### src/rtl/priority_sched_pkg.sv
// rtl/priority_sched_pkg.sv - shared sizes and FSM state type for the priority request scheduler
package priority_sched_pkg;

   localparam int N     = 8;
   localparam int IDX_W = 3;
   localparam int CNT_W = 4;

   typedef enum logic {
      ST_IDLE,
      ST_OFFER
   } state_t;

endpackage

### src/rtl/pending_scan.sv
// rtl/pending_scan.sv - combinational highest-set-index, empty flag and popcount of a request vector
module pending_scan
   import priority_sched_pkg::*;
(
   input  logic [N-1:0]     vec,
   output logic [IDX_W-1:0] idx,
   output logic             none,
   output logic [CNT_W-1:0] cnt
);

   // Ascending walk: the last set bit seen is the highest, so the MSB wins.
   always_comb begin
      idx = '0;
      cnt = '0;
      for (int i = 0; i < N; i++) begin
         if (vec[i]) begin
            idx = IDX_W'(i);
            cnt = cnt + CNT_W'(1);
         end
      end
      none = (vec == '0);
   end

endmodule

### src/rtl/priority_request_scheduler.sv
// rtl/priority_request_scheduler.sv - sticky pending vector with MSB-first valid/ready grant offer
module priority_request_scheduler #(
   parameter int N     = 8,
   parameter int IDX_W = 3,
   parameter int CNT_W = 4
) (
   input  logic             clk,
   input  logic             rst,
   input  logic [N-1:0]     req_in,
   output logic             gnt_valid,
   input  logic             gnt_ready,
   output logic [IDX_W-1:0] gnt_idx,
   output logic [CNT_W-1:0] pend_cnt,
   output logic             idle,
   output logic             overrun
);

   import priority_sched_pkg::*;

   state_t             state;
   state_t             state_nx;
   logic [N-1:0]       pend;
   logic [N-1:0]       pend_nx;
   logic [N-1:0]       clr;
   logic [IDX_W-1:0]   idx_nx;
   logic               accept;

   logic [IDX_W-1:0]   cur_idx;
   logic               cur_none;
   logic [CNT_W-1:0]   cur_cnt;
   logic [IDX_W-1:0]   nx_idx;
   logic               nx_none;
   logic [CNT_W-1:0]   nx_cnt;

   pending_scan u_scan_cur (
      .vec  (pend),
      .idx  (cur_idx),
      .none (cur_none),
      .cnt  (cur_cnt)
   );

   pending_scan u_scan_nx (
      .vec  (pend_nx),
      .idx  (nx_idx),
      .none (nx_none),
      .cnt  (nx_cnt)
   );

   assign gnt_valid = (state == ST_OFFER);
   assign accept    = gnt_valid && gnt_ready;
   assign idle      = cur_none && !gnt_valid;

   // New requests are OR'd in after the clear, so a re-request on the accepted bit survives.
   always_comb begin
      clr = '0;
      if (accept) begin
         clr[gnt_idx] = 1'b1;
      end
      pend_nx = (pend & ~clr) | req_in;
   end

   always_comb begin
      state_nx = state;
      idx_nx   = gnt_idx;
      case (state)
         ST_IDLE: begin
            if (!cur_none) begin
               idx_nx   = cur_idx;
               state_nx = ST_OFFER;
            end
         end
         ST_OFFER: begin
            if (accept) begin
               if (nx_none) begin
                  state_nx = ST_IDLE;
               end else begin
                  idx_nx = nx_idx;
               end
            end
         end
         default: begin
            state_nx = ST_IDLE;
         end
      endcase
   end

   always_ff @(posedge clk) begin
      if (rst) begin
         state    <= ST_IDLE;
         pend     <= '0;
         gnt_idx  <= '0;
         pend_cnt <= '0;
         overrun  <= 1'b0;
      end else begin
         state    <= state_nx;
         pend     <= pend_nx;
         gnt_idx  <= idx_nx;
         pend_cnt <= nx_cnt;
         if (|(req_in & pend & ~clr)) begin
            overrun <= 1'b1;
         end
      end
   end

   // The registered count must always track the stored vector.
   a_cnt_tracks_pend : assert property (@(posedge clk) disable iff (rst) pend_cnt == cur_cnt);

endmodule

### config.mk
export PLATFORM = ihp-sg13g2
export DESIGN_NAME = priority_request_scheduler
export DESIGN_NICKNAME = d
export VERILOG_FILES = /design/src/rtl/priority_sched_pkg.sv /design/src/rtl/pending_scan.sv /design/src/rtl/priority_request_scheduler.sv
export SDC_FILE = /design/constraint.sdc
export NUM_CORES = 1
export LEC_CHECK = 0
export BUFFER_PORTS_ARGS = -buffer_cell sg13g2_buf_2
export CAP_MARGIN = 20
export CORE_MARGIN = 22
export CORE_UTILIZATION = 58
export CTS_CLUSTER_DIAMETER = 200
export CTS_CLUSTER_SIZE = 8
export DETAILED_ROUTE_END_ITERATION = 8
export PLACE_DENSITY = 0.89
export SETUP_SLACK_MARGIN = 0.1
export SKIP_CTS_REPAIR_TIMING = 1
export SYNTH_ARGS = -nofsm -noshare
export SYNTH_HDL_FRONTEND = slang
export SYNTH_SLANG_ARGS = --single-unit
### constraint.sdc
create_clock -name clk -period 2.5 [get_ports clk]
set_input_delay 0.25 -clock clk [delete_from_list [all_inputs] [get_ports clk]]
set_output_delay 0.25 -clock clk [all_outputs]
set_load 0.005 [all_outputs]
### ihp-sg13g2_excerpts/config.mk
# Some lines of ihp-sg13g2/config.mk
# The design's config.mk overrides what is set with ?=.
export DONT_USE_CELLS += \
sg13g2_lgcp_1 \
sg13g2_sighold \
sg13g2_slgcp_1 \
sg13g2_dfrbp_2
export CORE_MARGIN ?= 17.5
export PLACE_DENSITY ?= 0.65
export MIN_ROUTING_LAYER    ?= Metal2
export MAX_ROUTING_LAYER    ?= Metal5
### ihp-sg13g2_excerpts/tech.lef
# Some lines of ihp-sg13g2/lef/sg13g2_tech.lef
LAYER Metal2
  TYPE ROUTING ;
  DIRECTION VERTICAL ;
  PITCH 0.48 ;
  WIDTH 0.20 ;
END Metal2
LAYER Metal3
  TYPE ROUTING ;
  DIRECTION HORIZONTAL ;
  PITCH 0.42 ;
  WIDTH 0.20 ;
END Metal3
LAYER Metal4
  TYPE ROUTING ;
  DIRECTION VERTICAL ;
  PITCH 0.48 ;
  WIDTH 0.20 ;
END Metal4
LAYER Metal5
  TYPE ROUTING ;
  DIRECTION HORIZONTAL ;
  PITCH 0.42 ;
  WIDTH 0.20 ;
END Metal5
# Some lines of ihp-sg13g2/lef/sg13g2_stdcell.lef
SITE CoreSite
  CLASS CORE ;
  SIZE 0.48 BY 3.78 ;
END CoreSite
### ihp-sg13g2_excerpts/setRC.tcl
# Some lines of ihp-sg13g2/setRC.tcl
# Resistance in kohm and capacitance in pF, per um of wire. Final timing uses extracted values instead.
set_layer_rc -layer Metal2 -resistance 2.53519E-03 -capacitance 1.69121E-04
set_layer_rc -layer Metal3 -resistance 1.54329E-03 -capacitance 1.82832E-04
set_layer_rc -layer Metal4 -resistance 6.31424E-04 -capacitance 1.66454E-04
set_layer_rc -layer Metal5 -resistance 6.84051E-04 -capacitance 8.57431E-05
set_wire_rc -signal -resistance 2.07259E-03 -capacitance 1.73072E-04
set_wire_rc -clock -resistance 2.48603E-03 -capacitance 1.44812E-04
### ihp-sg13g2_excerpts/cells.lib
/* An excerpt, not the whole library; the values are those that the flow read. Cells: for some kinds
   of gate, the type with the most instances after synthesis of run 1. Some cells of the worst setup
   path after layout of run 1 are included. Some of that path's arcs have their delay table, in
   full. Of an arc's conditions, only those that set its delay on the path are kept. Further tables
   are examples, with their first few index points only. Everything else is left out. */
/* ihp-sg13g2/lib/sg13g2_stdcell_typ_1p20V_25C.lib */
library (sg13g2_stdcell_typ_1p20V_25C) {
  delay_model : table_lookup;
  capacitive_load_unit (1,pf);
  leakage_power_unit : "1pW";
  time_unit : "1ns";
  voltage_unit : "1V";
  nom_temperature : 25;
  nom_voltage : 1.2;
  operating_conditions (sg13g2_stdcell_typ_1p20V_25C) {
    process : 1;
    temperature : 25;
    voltage : 1.2;
  }
  lu_table_template (TIMING_DELAY_7x7ds1) {
    variable_1 : input_net_transition;
    variable_2 : total_output_net_capacitance;
  }
  power_lut_template (passive_POWER_7x1ds1) {
    variable_1 : input_transition_time;
  }
  cell (sg13g2_a21o_1) {
    area : 12.7008;
    pin (X) {
      direction : "output";
      function : "((A1*A2)+B1)";
      max_capacitance : 0.3;
      timing () {
        related_pin : "A1";
        timing_sense : positive_unate;
        timing_type : combinational;
        when : "!B1";
        cell_fall (TIMING_DELAY_7x7ds1) {
          index_1 ("0.0186, 0.0966, 0.174, 0.3294, 0.6408, 1.263, 2.5074");
          index_2 ("0.001, 0.0234, 0.039, 0.0648, 0.108, 0.18, 0.3");
          values ( \
            "0.0920313, 0.15567, 0.191379, 0.249237, 0.345431, 0.50541, 0.771917", \
            "0.121914, 0.18623, 0.222115, 0.27992, 0.376049, 0.536137, 0.802504", \
            "0.142003, 0.208081, 0.244239, 0.302252, 0.39852, 0.558587, 0.824769", \
            "0.171254, 0.24099, 0.277612, 0.336056, 0.432499, 0.592608, 0.85904", \
            "0.209216, 0.28636, 0.324124, 0.382978, 0.479533, 0.63979, 0.906487", \
            "0.254496, 0.345753, 0.386177, 0.447115, 0.543385, 0.703412, 0.970003", \
            "0.310362, 0.422948, 0.468375, 0.53322, 0.633791, 0.795325, 1.06228" \
          );
        }
      }
    }
    pin (A1) {
      direction : "input";
      capacitance : 0.00271758;
      rise_capacitance : 0.00270998;
      fall_capacitance : 0.00272519;
    }
    pin (A2) {
      direction : "input";
      capacitance : 0.00280734;
      rise_capacitance : 0.00285139;
      fall_capacitance : 0.00276328;
    }
    pin (B1) {
      direction : "input";
      capacitance : 0.00263163;
      rise_capacitance : 0.00269596;
      fall_capacitance : 0.00256731;
    }
  }
  cell (sg13g2_a21oi_1) {
    area : 9.072;
    cell_leakage_power : 114.477;
    pin (Y) {
      direction : "output";
      function : "!((A1*A2)+B1)";
      max_capacitance : 0.3;
    }
    pin (A1) {
      direction : "input";
      capacitance : 0.00301392;
      rise_capacitance : 0.00298592;
      fall_capacitance : 0.00304192;
    }
    pin (A2) {
      direction : "input";
      capacitance : 0.00304949;
      rise_capacitance : 0.00309582;
      fall_capacitance : 0.00300316;
    }
    pin (B1) {
      direction : "input";
      capacitance : 0.00287829;
      rise_capacitance : 0.0029488;
      fall_capacitance : 0.00280779;
    }
  }
  cell (sg13g2_dfrbpq_1) {
    area : 48.9888;
    cell_leakage_power : 510.516;
    pin (Q) {
      direction : "output";
      function : "IQ";
      max_capacitance : 0.3;
    }
    pin (CLK) {
      direction : "input";
      capacitance : 0.00276968;
      rise_capacitance : 0.00296935;
      fall_capacitance : 0.00253673;
      internal_power () {
        rise_power (passive_POWER_7x1ds1) {
          index_1 ("0.0186, 0.0966");
          values ( \
            "0.0110468, 0.0106605" \
          );
        }
      }
    }
    pin (D) {
      direction : "input";
      capacitance : 0.00141962;
      rise_capacitance : 0.00140953;
      fall_capacitance : 0.00142972;
    }
    pin (RESET_B) {
      direction : "input";
      capacitance : 0.00508666;
      rise_capacitance : 0.00509659;
      fall_capacitance : 0.00507838;
    }
    ff (IQ,IQN) {
      clear : "RESET_B'";
      clocked_on : "CLK";
      next_state : "D";
    }
  }
  cell (sg13g2_nand2_1) {
    area : 7.2576;
    cell_leakage_power : 81.2456;
    pin (Y) {
      direction : "output";
      function : "!(A*B)";
      max_capacitance : 0.3;
    }
    pin (A) {
      direction : "input";
      capacitance : 0.00288593;
      rise_capacitance : 0.00292764;
      fall_capacitance : 0.00284422;
    }
    pin (B) {
      direction : "input";
      capacitance : 0.00297812;
      rise_capacitance : 0.00309603;
      fall_capacitance : 0.0028602;
    }
  }
  cell (sg13g2_nor2_1) {
    area : 7.2576;
    cell_leakage_power : 82.9235;
    pin (Y) {
      direction : "output";
      function : "!(A+B)";
      max_capacitance : 0.3;
    }
    pin (A) {
      direction : "input";
      capacitance : 0.00304068;
      rise_capacitance : 0.00301218;
      fall_capacitance : 0.00306918;
    }
    pin (B) {
      direction : "input";
      capacitance : 0.00291906;
      rise_capacitance : 0.00299277;
      fall_capacitance : 0.00284534;
    }
  }
  cell (sg13g2_o21ai_1) {
    area : 9.072;
    cell_leakage_power : 126.64;
    pin (Y) {
      direction : "output";
      function : "!((A1+A2)*B1)";
      max_capacitance : 0.3;
    }
    pin (A1) {
      direction : "input";
      capacitance : 0.00337155;
      rise_capacitance : 0.00346418;
      fall_capacitance : 0.00327892;
    }
    pin (A2) {
      direction : "input";
      capacitance : 0.0033406;
      rise_capacitance : 0.00352754;
      fall_capacitance : 0.00315366;
    }
    pin (B1) {
      direction : "input";
      capacitance : 0.00320963;
      rise_capacitance : 0.00329962;
      fall_capacitance : 0.00311964;
    }
  }
  cell (sg13g2_xnor2_1) {
    area : 14.5152;
    pin (Y) {
      direction : "output";
      function : "!(A^B)";
      max_capacitance : 0.3;
      timing () {
        related_pin : "A";
        timing_sense : non_unate;
        timing_type : combinational;
        cell_rise (TIMING_DELAY_7x7ds1) {
          index_1 ("0.0186, 0.0966, 0.174, 0.3294, 0.6408, 1.263, 2.5074");
          index_2 ("0.001, 0.0234, 0.039, 0.0648, 0.108, 0.18, 0.3");
          values ( \
            "0.0543961, 0.186415, 0.276347, 0.425112, 0.673708, 1.0878, 1.77715", \
            "0.0819378, 0.218583, 0.308879, 0.457737, 0.706543, 1.12047, 1.81123", \
            "0.0990472, 0.246367, 0.337443, 0.486359, 0.735361, 1.15033, 1.8393", \
            "0.12188, 0.295512, 0.392438, 0.544284, 0.793939, 1.20834, 1.89846", \
            "0.150674, 0.374493, 0.486539, 0.652652, 0.911142, 1.32857, 2.01918", \
            "0.186094, 0.487448, 0.627663, 0.825129, 1.11529, 1.55645, 2.25615", \
            "0.232454, 0.638056, 0.827124, 1.08221, 1.43543, 1.94333, 2.70026" \
          );
        }
      }
    }
    pin (A) {
      direction : "input";
      capacitance : 0.00562179;
      rise_capacitance : 0.00565498;
      fall_capacitance : 0.0055886;
    }
    pin (B) {
      direction : "input";
      capacitance : 0.00508831;
      rise_capacitance : 0.00510961;
      fall_capacitance : 0.00506701;
    }
  }
}
Word-level counts from Yosys, hierarchy flattened
Index checks and enable logic that the tools add are counted.

cells by class
  magnitude comparators = 2
  shift operators = 0
  div/mod/pow operators = 0
  bitwise gates (word level) = 6
  equality and inequality tests = 3
  add/subtract/negate cells = 7
  reduce and logical (&&, ||, !) cells = 8
  multiply operators = 0
  mux-type cells = 33

operators by type and width
  operator             number
  $mux 3               11
  $mux 4               7
  $add 4x1->4 const B  6
  $and 8x8->8          3
  $logic_not 8->1      2
  $mux 2               4
  $mux 8               1
  $not 8->8            1
  $or 8x8->8           1
  $reduce_or 8->1      1
  $mux 1               7
  $pmux 3 s2           1
  $lt 3x4->1 const B   1
  $ne 2x2->1 const B   2
  $demux 1 s3          1
  $ge 3x1->1 const B   1
  $logic_and 1x1->1    3
  $reduce_and 3->1     1
  $add 1x1->2 const B  1
  $ne 2x1->1 const B   1
  $pmux 1 s2           1
  $logic_not 1->1      1
  $not 1->1            1

word-level totals
  memory bits (writable) = 0
  ROM bits = 0
  register bits = 17
  input port bits = 11
  latch bits = 0
  output and inout bits = 10
  memories kept = 0
  logic and storage cells = 64

Depth between registers and ports, before layout
Gate-level depths: netlist of run 1.

  word-level depth = 23
  depth in mapped cells = 11
  gate-level depth less buffers = 9

Modules after synthesis
From an unflattened synthesis of run 1, not the netlist that was laid out.

unflattened totals
  cell total of the unflattened synthesis = 203
  area total of the unflattened synthesis = 2799.5 sq um

modules (own cells, without submodules)
  module                      cells an instance  seq. area each (sq um)  instances  area an instance (sq um)
  priority_request_scheduler  87                 832.8                   1          1525.9
  pending_scan                58                 0.0                     2          636.8

Worst setup path before layout of run 1
No wires, ideal clock.

  path type = reg-to-reg
  start point = reg state, in the netlist gnt_valid
  end point = reg pend_cnt[1]
  arrival = 1657 ps
  stages on the path, launching flop included = 10
  setup slack = 725 ps
  period minus slack after synthesis = 1775 ps
  buffers on the path = 0
  library setup time = 118 ps
  data required time = 2382 ps
  cell sequence = dfrbpq_1 > nand3_1 > o21ai_1 > xor2_1 > xnor2_1 > a21o_1 > a221oi_1 > xnor2_1 > or2_1 > and3_1

between the ends
  word-level cells in the longest chain between the ends = 20

ends and longest elaborated chain
  element                   line                              source
  start: declaration        priority_request_scheduler.sv:20  state_t state;
  start signal: assignment  priority_request_scheduler.sv:95  state <= state_nx;
  $logic_and 1x1->1 (*)     priority_request_scheduler.sv:50  assign accept = gnt_valid && gnt_ready;
  $mux 8 (*)                priority_request_scheduler.sv:56  if (accept) begin
  $not 8->8 (*)             priority_request_scheduler.sv:59  pend_nx = (pend & ~clr) | req_in;
  $and 8x8->8 (*)           priority_request_scheduler.sv:59
  $or 8x8->8 (*)            priority_request_scheduler.sv:59
  $mux 1                    pending_scan.sv:16                if (vec[i]) begin
  $add 1x1->2               pending_scan.sv:18                cnt = cnt + CNT_W'(1);
  $mux 4                    pending_scan.sv:16
  (+4 left out)             -
  $add 4x1->4               pending_scan.sv:18
  $mux 4                    pending_scan.sv:16
  $add 4x1->4               pending_scan.sv:18
  $mux 4                    pending_scan.sv:16
  $add 4x1->4               pending_scan.sv:18
  $mux 4                    pending_scan.sv:16
  $add 4x1->4               pending_scan.sv:18
  $mux 4 (*)                pending_scan.sv:16
  end signal: assignment    priority_request_scheduler.sv:98  pend_cnt <= nx_cnt;
  end: declaration          priority_request_scheduler.sv:13  output logic [CNT_W-1:0] pend_cnt,

Every way passes the cells marked *; elsewhere a longest branch is shown, timed or not.
A chain may end at the register's enable or synchronous reset.

Worst setup path after layout of run 1
Ends and elaborated chain as after synthesis.

Cells and area after synthesis of run 1, for the excerpt's cell types
cells by type
  cell                           number  area (sq um)
  nor2_1                         26      188.7
  dfrbpq_1                       17      832.8
  o21ai_1                        14      127.0
  nand2_1                        12      87.1
  a21oi_1                        10      90.7
  xnor2_1                        6       87.1
  a21o_1                         3       38.1
  types not in the excerpt (28)  80      901.5
  all cells                      168     2353.0

Slew, load and delay along the final worst setup path of run 1
Loads are pin plus wire capacitance. Wire resistance can move a delay away from a plain table lookup.

start of the path
  path type = reg-to-reg
  clock arrival at the launching flip-flop = 0.1890 ns

arcs
  cell      arc       transitions   wire delay to the input (ns)  input slew (ns)  load (pF)  arc delay (ns)
  dfrbpq_1  CLK -> Q  rise -> rise  0.0000                        0.0511           0.0325     0.2626
  nand3b_1  B -> Y    rise -> fall  0.0003                        0.1372           0.0301     0.2824
  o21ai_1   A1 -> Y   fall -> rise  0.0004                        0.2688           0.0240     0.3191
  xor2_1    B -> X    rise -> rise  0.0005                        0.2764           0.0138     0.2228
  xnor2_1   B -> Y    rise -> fall  0.0002                        0.1583           0.0244     0.2025
  a21o_1    A1 -> X   fall -> fall  0.0003                        0.1599           0.0044     0.1483
  a221oi_1  A2 -> Y   fall -> rise  0.0000                        0.0321           0.0082     0.1885
  xnor2_1   A -> Y    rise -> rise  0.0001                        0.1672           0.0167     0.2003
  or2_1     B -> X    rise -> rise  0.0001                        0.1712           0.0031     0.1133
  and3_1    C -> X    rise -> rise  0.0000                        0.0289           0.0026     0.1120

end of the path
  arrival = 2.2426 ns
  data required time = 2.5765 ns
  setup slack = 0.3339 ns

==> impl_results.md, run 1 <==
* Post-detailed-route via-to-cell ratio at 6.55
* Routed wl Metal4 at 617 um
* Largest net degree at the start of global routing at 9
* Crit-path cells: nand3b_1 > o21ai_1 > xor2_1 > xnor2_1 > a21o_1 > a221oi_1 > xnor2_1 > or2_1 > and3_1
* Util after Layout at 0.692
* Most Crowded Layer GR: Metal2
* Pins Over Slew Limit at 0
* Worst hold path stage count at 2
* Crit path largest cell delay at 0.32 ns
* Diode count at 0
* Antenna violations before repair at 0
* Via count at 1375
* Routed WL per cell at 24.1 um
* Syn avg cell area at 14.0 um^2
* Sink Count at 17
* Largest family of logic cells by synthesized area: simple AND/OR/NAND/NOR gates
* Outcome: complete, no violations
* Final WL at 5070 um
* Max IR drop VDD at 1.90 mV
* CTS Buf Count at 5
* Leading area contributor after synthesis: dfrbpq_1
* First-pass GRT wire length at 8030 um
* Routability cong. at 0.479
* Clock Power Share at 0.156
* Total congestion overflow at 0
* Core area at 3830 um^2
* TritonRoute pass-1 iters at 4
* Crit-path most repeated cell: xnor2_1
* # Max-Cap Violations at 0
* Metal2 wire length at 2430 um
* Crit path max fanout at 8
* Metal3 usage at 0.0864
* CP max-delay cell: o21ai_1
* Worst slew margin at 0.874
* Mapped Area at 2350 um^2
* RSZ-0062 raised after global routing: false
* Most instantiated cells after synthesis: 26 x nor2_1, 17 x dfrbpq_1, 14 x o21ai_1
* Reg power frac at 0.596
* FF-to-FF path depth at 9
* Vias in the first global route at 1304
* Cell family contributing the most delay on the critical path: compound AO/OA/AOI/OAI gates
* Latest clock arrival within the worst-skew pair at 0.20 ns
* Final hold vios at 0
* TritonCTS clock tree: built
* Clock Path Buffers at 2
* Synth area leaders: dfrbpq_1 35%, nor2_1 8.0%, o21ai_1 5.4%
* Metal4 Use GR at 0.0131
* 1st-iter DRT viols at 162
* Metal3 routed WL at 2000 um
* Simple-gate share of the synthesized area at 0.345
* Synth Warn # at 1
* Kind of critical path: register to register
* Prevailing post-synth register cell: dfrbpq_1
* DIE HEIGHT at 108 um
* DIE AREA at 11600 um^2
* Setup Skew at 0.0100 ns
* FF+latch count, synth at 17
* Number of port buffers at 20
* Synth Instances at 168
* Netlist cell types at 35
* Sw Pwr at 0.177 mW
* Fin crit share at 0.866
* Switching portion of total power at 0.252
* Worst-margin pin slew at 0.317 ns
* PwrDens at 266 nW/um^2
* Compound-gate portion of the synthesized area at 0.149
* Crit. End Element: register
* Int Pwr at 0.528 mW
* Tapcells at 0
* Htree depth at 2
* Hold endpoint: overrun
* Buffer and inverter count on the worst path at 0
* Gr usage total at 0.0649
* Xor/xnor share of the synthesized area at 0.0493
* Ports at 21
* Worst-path clk slew at 0.06 ns
* CP required at 2.58 ns
* CP arrival at 2.24 ns
* Dpl hpwl at 4090 um
* P_leak at 87.5 nW
* Final nets at 220
* RR Endpoint: pend_cnt[1]
* R2R setup slack at 0.33 ns
* Metal2 Use GR at 0.174
* F_max at 462 MHz
* Hold crit path type: input port to register
* Layout area overhead at 12.7%
* Hold wc startpoint: rst
* Power share of the combinational group at 0.249
* Drt drc at 0
* # rows at 16
* Setup Viol. Count Final at 0
* Worst r2r src: gnt_valid
* Root buffer cell: buf_2
* Pins over their fanout limit at 0
* Area fraction of the dominant cell type after synthesis at 0.354
* Worst setup SP type: register
* Fraction of layout cells with a size suffix above 1 at 0.167
* Tmin final at 2.17 ns
* Die X at 108 um
* Antenna violation net count after detailed routing at 0
* Post-synthesis sequential area ratio at 0.354
* Setup tns final at 0 ns
* Post-synthesis mux area share at 0.0470
* Most common cell in the netlist: nor2_1
* Initial Util at 0.614
## worst max-delay path by stage
stage | from | end | slack [ns] | cells past startpoint
after floorplan | gnt_valid | pend_cnt[1] | 0.73 | 9
after global placement | gnt_ready | pend_cnt[1] | 0.45 | 10
after detailed placement | gnt_ready | pend_cnt[1] | 0.37 | 10
after CTS | gnt_valid | pend_cnt[1] | 0.39 | 9
after global routing | gnt_valid | pend_cnt[2] | 0.16 | 9
final | gnt_valid | pend_cnt[1] | 0.33 | 9
## cell type report
type / instances / area, um^2
Inverter: 9 / 49.0
Fill cell: 191 / 1180
Timing Repair Buffer: 22 / 196
Multi-Input combinational cell: 137 / 1390
Sequential cell: 17 / 833
Clock inverter: 3 / 16.3
Tie cell: 17 / 123
Clock buffer: 5 / 45.4
## registers in the layout (all words and copies together) (netlist names)
register / flops
overrun: 1
gnt_valid: 1
gnt_idx: 3
pend: 8
pend_cnt: 4
## placed cells by master, fill, tap and decap left out, drive strengths merged, types with 2 or more instances in the layout
master	count
a21o	3
a21oi	11
a22oi	6
and2	7
and3	3
and4	2
buf	27
dfrbpq	17
inv	12
mux2	6
nand2	12
nand2b	3
nand3	5
nand3b	3
nand4	4
nor2	27
nor3	2
nor4	5
o21ai	14
or2	9
or3	4
tiehi	17
xnor2	6
xor2	2
## per-layer routing
metal   part of all wire  vias up
Metal3              0.39      120
Metal5            0.0035        -
Metal4              0.12        4
Metal1                 -      664
Metal2              0.48      587
## power groups by stage
stage | logic [mW] | registers (mW) | clock network (mW)
6_report | 0.175 | 0.420 | 0.110
5_1_grt | 0.194 | 0.421 | 0.125
4_1_cts | 0.173 | 0.419 | 0.112
3_5_place_dp | 0.172 | 0.425 | 0
3_3_place_gp | 0.164 | 0.424 | 0
2_1_floorplan | 0.127 | 0.422 | 0
## per-stage QoR
stage          instances  hold WS, ns  setup slack [ns]  total power, mW  cell area [um^2]
2_1_floorplan        184        0.306             0.725            0.549              2470
3_3_place_gp         202        0.425             0.454            0.589              2590
3_5_place_dp         202        0.429             0.369            0.597              2590
4_1_cts              210        0.226             0.387            0.704              2650
5_1_grt              210        0.221             0.161            0.740              2650
6_report             210        0.222             0.334            0.705              2650
## kinds of logic (layout without fill, tap and decap cells)
group,count (synthesis),in the layout
AOI/OAI and AO/OA,35,35
xor gates and xnor gates,8,8
buffers and inverters,13,39
DFF,17,17
muxes,6,6
other,1,17
and+or+nand+nor,88,88
Power figures use the tool's default switching activity.
==> run 2, diff against run 1 <==
--- a/config.mk
+++ b/config.mk
@@ -14,2 +14,3 @@
 export DETAILED_ROUTE_END_ITERATION = 8
+export MAX_ROUTING_LAYER = Metal4
 export PLACE_DENSITY = 0.89
--- a/constraint.sdc
+++ b/constraint.sdc
@@ -3,2 +3,2 @@
 set_output_delay 0.25 -clock clk [all_outputs]
-set_load 0.005 [all_outputs]
+set_load 0.02 [all_outputs]
==> impl_results.md, run 2 (synthesized netlist as in run 1, its figures left out) <==
* RSZ-0062 raised after global routing: false
* Crit-path most repeated cell: xnor2_1
* # Max-Cap Violations at 0
* Worst-margin pin slew at 0.308 ns
* Cell family contributing the most delay on the critical path: compound AO/OA/AOI/OAI gates
* Sink Count at 17
* Via count at 1378
* Drt drc at 0
* Antenna violation net count after detailed routing at 0
* CP required at 2.57 ns
* FF-to-FF path depth at 9
* PwrDens at 270 nW/um^2
* Worst r2r src: gnt_valid
* Kind of critical path: register to register
* Worst hold path stage count at 2
* Largest regs: pend x8, pend_cnt x4, gnt_idx x3
* CP max-delay cell: o21ai_1
* Total congestion overflow at 0
* DIE HEIGHT at 108 um
* Outcome: complete, no violations
* Number of port buffers at 20
* Max IR drop VDD at 1.88 mV
* Worst slew margin at 0.877
* Hold WS at 0.222 ns
* Worst setup SP type: register
* Crit path largest cell delay at 0.31 ns
* Reg area at 833 um^2
* Core area at 3830 um^2
* First-pass GRT wire length at 8060 um
* Hold crit path type: input port to register
* Die X at 108 um
* Final Non-Filler Cells at 210
* Tapcells at 0
* Fin crit share at 0.861
* # rows at 16
* Ports at 21
* Fillers at 191
* Post-detailed-route via-to-cell ratio at 6.56
* Final hold vios at 0
* Clock Path Buffers at 2
* F_max at 465 MHz
* Vias in the first global route at 1305
* 1st-iter DRT viols at 176
* Layout area overhead at 12.7%
* Routed WL per cell at 24.1 um
* Htree depth at 2
* Initial Util at 0.614
* Buffer and inverter count on the worst path at 0
* Worst-path clk slew at 0.06 ns
* Worst Setup SP: gnt_valid
* Setup Viol. Count Final at 0
* Setup Skew at 0.00941 ns
* Fraction of layout cells with a size suffix above 1 at 0.167
* DIE AREA at 11600 um^2
* Tmin final at 2.15 ns
* Gr usage total at 0.0907
* Antenna violations before repair at 0
* Max reg flops at 8
* Setup tns final at 0 ns
* Root buffer cell: buf_2
* Latest clock arrival within the worst-skew pair at 0.20 ns
* Routability cong. at 0.591
* Pins over their fanout limit at 0
* Util after Layout at 0.692
* TritonRoute pass-1 iters at 4
* CTS Buf Count at 5
* Inst Count DP at 202
* P_leak at 87.5 nW
* Diode count at 0
* Crit-path cells: nand3b_1 > o21ai_1 > xor2_1 > xnor2_1 > a21o_1 > a221oi_1 > xnor2_1 > or2_1 > and3_1
* Crit path max fanout at 8
* Final WL at 5060 um
* Worst path depth at 9
* Area taken by multi-input logic gates at 1390 um^2
* Largest Register: pend
* Dpl hpwl at 4090 um
* Pins Over Slew Limit at 0
* Most frequent cells in the layout: 26 x nor2_1, 25 x buf_2, 17 x dfrbpq_1, 17 x tiehi, 14 x o21ai_1
* Most common cell after layout, fill and taps aside: nor2_1
* CP arrival at 2.23 ns
* Hold wc startpoint: rst
* Crit. End Element: register
* TritonCTS clock tree: built
* Final nets at 220
* Largest net degree at the start of global routing at 9
run 2: cell counts in the layout (fill, tap and decap cells not counted):
Identical to the previous run, type by type.
run 2: power breakdown:
| part | switching (mW) | internal [mW] |
|---|---|---|
| logic | 0.108 | 0.0802 |
| clock network | 0.0651 | 0.0433 |
| registers | 0.0155 | 0.404 |
run 2: final timing paths:
check / endpoint / slack, ns
worst max-delay path: pend_cnt[1] / 0.35
worst min-delay path: overrun / 0.22
worst max register to register: pend_cnt[1] / 0.35
worst min register to register: gnt_idx[2] / 0.46
run 2: layer usage:
metal	routed length, um	track usage	part of all wire	up-vias
Metal3	2060	0.0861	0.41	115
Metal1	-	-	-	665
Metal5	0	-	0	-
Metal4	643	0.0122	0.13	0
Metal2	2360	0.175	0.47	598
run 2: per-stage QoR:
stage	setup WS (ns)	power, mW	instance area [um^2]
after detailed placement	0.369	0.610	2590
after global placement	0.454	0.602	2590
final	0.348	0.717	2650
after global routing	0.161	0.754	2650
after CTS	0.387	0.718	2650
after floorplan	0.661	0.562	2470
run 2: area by class of cell:
| cell class | count | area share |
|---|---|---|
| Clock buffer | 5 | 0.0171 |
| Inverter | 9 | 0.0185 |
| Timing Repair Buffer | 22 | 0.0739 |
| Sequential cell | 17 | 0.314 |
| Multi-Input combinational cell | 137 | 0.524 |
| Tie cell | 17 | 0.0465 |
| Clock inverter | 3 | 0.00616 |
==> run 3, diff against run 2 <==
- CORE_UTILIZATION: 58 -> 59
- SYNTH_HIERARCHICAL: not set -> 1
==> impl_results.md, run 3 <==
* Routed WL per cell at 21.8 um
* # Max-Cap Violations at 0
* Hold crit path type: input port to register
* Pre-CTS setup slack at 0.370 ns
* DIE HEIGHT at 107 um
* P_leak at 88.1 nW
* Largest net degree at the start of global routing at 9
* Core area at 3770 um^2
* Pins Over Slew Limit at 0
* Final Non-Filler Cells at 202
* Synth Warn # at 5
* Root buffer cell: buf_2
* Outcome: complete, no violations
* Fin crit share at 0.878
* Sw Pwr at 0.170 mW
* Area taken by multi-input logic gates at 1270 um^2
* Fraction of layout cells with a size suffix above 1 at 0.163
* CP required at 2.58 ns
* Metal3 routed WL at 1520 um
* Drt drc at 0
* Setup tns final at 0 ns
* Pins over their fanout limit at 0
* Final hold vios at 0
* Post-detailed-route via-to-cell ratio at 5.93
* Worst-path clk slew at 0.06 ns
* Int Pwr at 0.521 mW
* Crit path largest cell delay at 0.28 ns
* PwrDens at 268 nW/um^2
* Antenna violations before repair at 0
* Most common cell after layout, fill and taps aside: buf_2
* Tapcells at 0
* RSZ-0062 raised after global routing: false
* 1st-iter DRT viols at 170
* Power share of the combinational group at 0.252
* Reg power frac at 0.594
* DIE AREA at 11400 um^2
* Synth Instances at 159
* Latest clock arrival within the worst-skew pair at 0.19 ns
* Inst Count DP at 194
* Setup Skew at 0.00760 ns
* Largest regs: pend x8, pend_cnt x4, gnt_idx x3
* Number of port buffers at 20
* Layout area overhead at 10.9%
* Total power at 0.691 mW
* Mapped Area at 2320 um^2
* Gr usage total at 0.0821
* Worst setup SP type: register
* Reg area at 833 um^2
* CTS Buf Count at 5
* Metal2 wire length at 2520 um
* Max reg flops at 8
* Crit-path cells: buf_1 > nand3_1 > nand2b_1 > a21o_1 > a21oi_2 > or4_2 > nand4_1 > a221oi_1 > a21oi_1 > or4_1 > nor2b_1
* Initial Util at 0.615
* Kind of critical path: register to register
* Via count at 1197
* Clock Path Buffers at 2
* Crit. End Element: register
* Htree depth at 2
* Hold WS at 0.206 ns
* Diode count at 0
* Syn avg cell area at 14.6 um^2
* Antenna violation net count after detailed routing at 0
* TritonRoute pass-1 iters at 4
* Sink Count at 17
* Die X at 107 um
* Clock Power Share at 0.154
* Ports at 21
* Max IR drop VDD at 3.56 mV
* Worst-margin pin slew at 0.319 ns
* Routability cong. at 0.590
* Dpl hpwl at 3660 um
* Fillers at 182
* Worst slew margin at 0.873
* Setup Viol. Count Final at 0
* Vias in the first global route at 1138
* Tmin final at 2.20 ns
* F_max at 455 MHz
* Routed wl Metal4 at 370 um
* CP arrival at 2.28 ns
* First-pass GRT wire length at 7140 um
* TritonCTS clock tree: built
* Switching portion of total power at 0.247
* Final worst slack at 0.304 ns
* Final WL at 4410 um
* # rows at 16
* Most frequent cells in the layout: 25 x buf_2, 17 x inv_1, 17 x o21ai_1, 17 x dfrbpq_1, 17 x tiehi
* Total congestion overflow at 0
* Crit path max fanout at 8
* Largest Register: pend
* CP max-delay cell: nand4_1
* Final nets at 212
[run 3: per-stage QoR]
step / instance area (um^2) / util
6_report: 2570 / 0.682
5_1_grt: 2570 / 0.682
4_1_cts: 2570 / 0.682
3_5_place_dp: 2510 / 0.666
3_3_place_gp: 2510 / 0.666
2_1_floorplan: 2440 / -
[run 3: power by group through the flow]
stage	Clock (mW)	Combinational [mW]	Sequential (mW)
after floorplan	0	0.128	0.424
after global placement	0	0.166	0.414
after detailed placement	0	0.173	0.416
after CTS	0.108	0.173	0.410
after global routing	0.120	0.192	0.412
final	0.106	0.174	0.411
[run 3: routing by layer]
layer	track usage	vias up	share of wire
Metal1	-	620	-
Metal2	0.179	507	0.57
Metal3	0.0711	70	0.34
Metal4	0	0	0.084
Metal5	-	-	0
[run 3: worst paths after layout]
check,startpoint,endpoint,slack [ns],cells past startpoint
hold / removal,rst,pend[6],0.21,2
setup / recovery,gnt_valid,pend_cnt[2],0.30,11
hold reg to reg,gnt_idx[0],gnt_idx[0],0.34,2
setup reg to reg,gnt_valid,pend_cnt[2],0.30,11
[run 3: cell type report]
cell class | instances | area share
clock inverter | 3 | 0.00634
clock buffer | 5 | 0.0176
sequential | 17 | 0.323
inverter | 14 | 0.0296
timing repair buffer | 24 | 0.0817
tie | 17 | 0.0479
multi-input combinational | 122 | 0.493
[run 3: critical path: cells and delay by family (launching register included)]
family                 cells  cell delay [ns]
AND/OR/NAND/NOR            6             1.06
AO/OA/AOI/OAI              4             0.63
flip-flops                 1             0.23
buffers and inverters      1             0.15
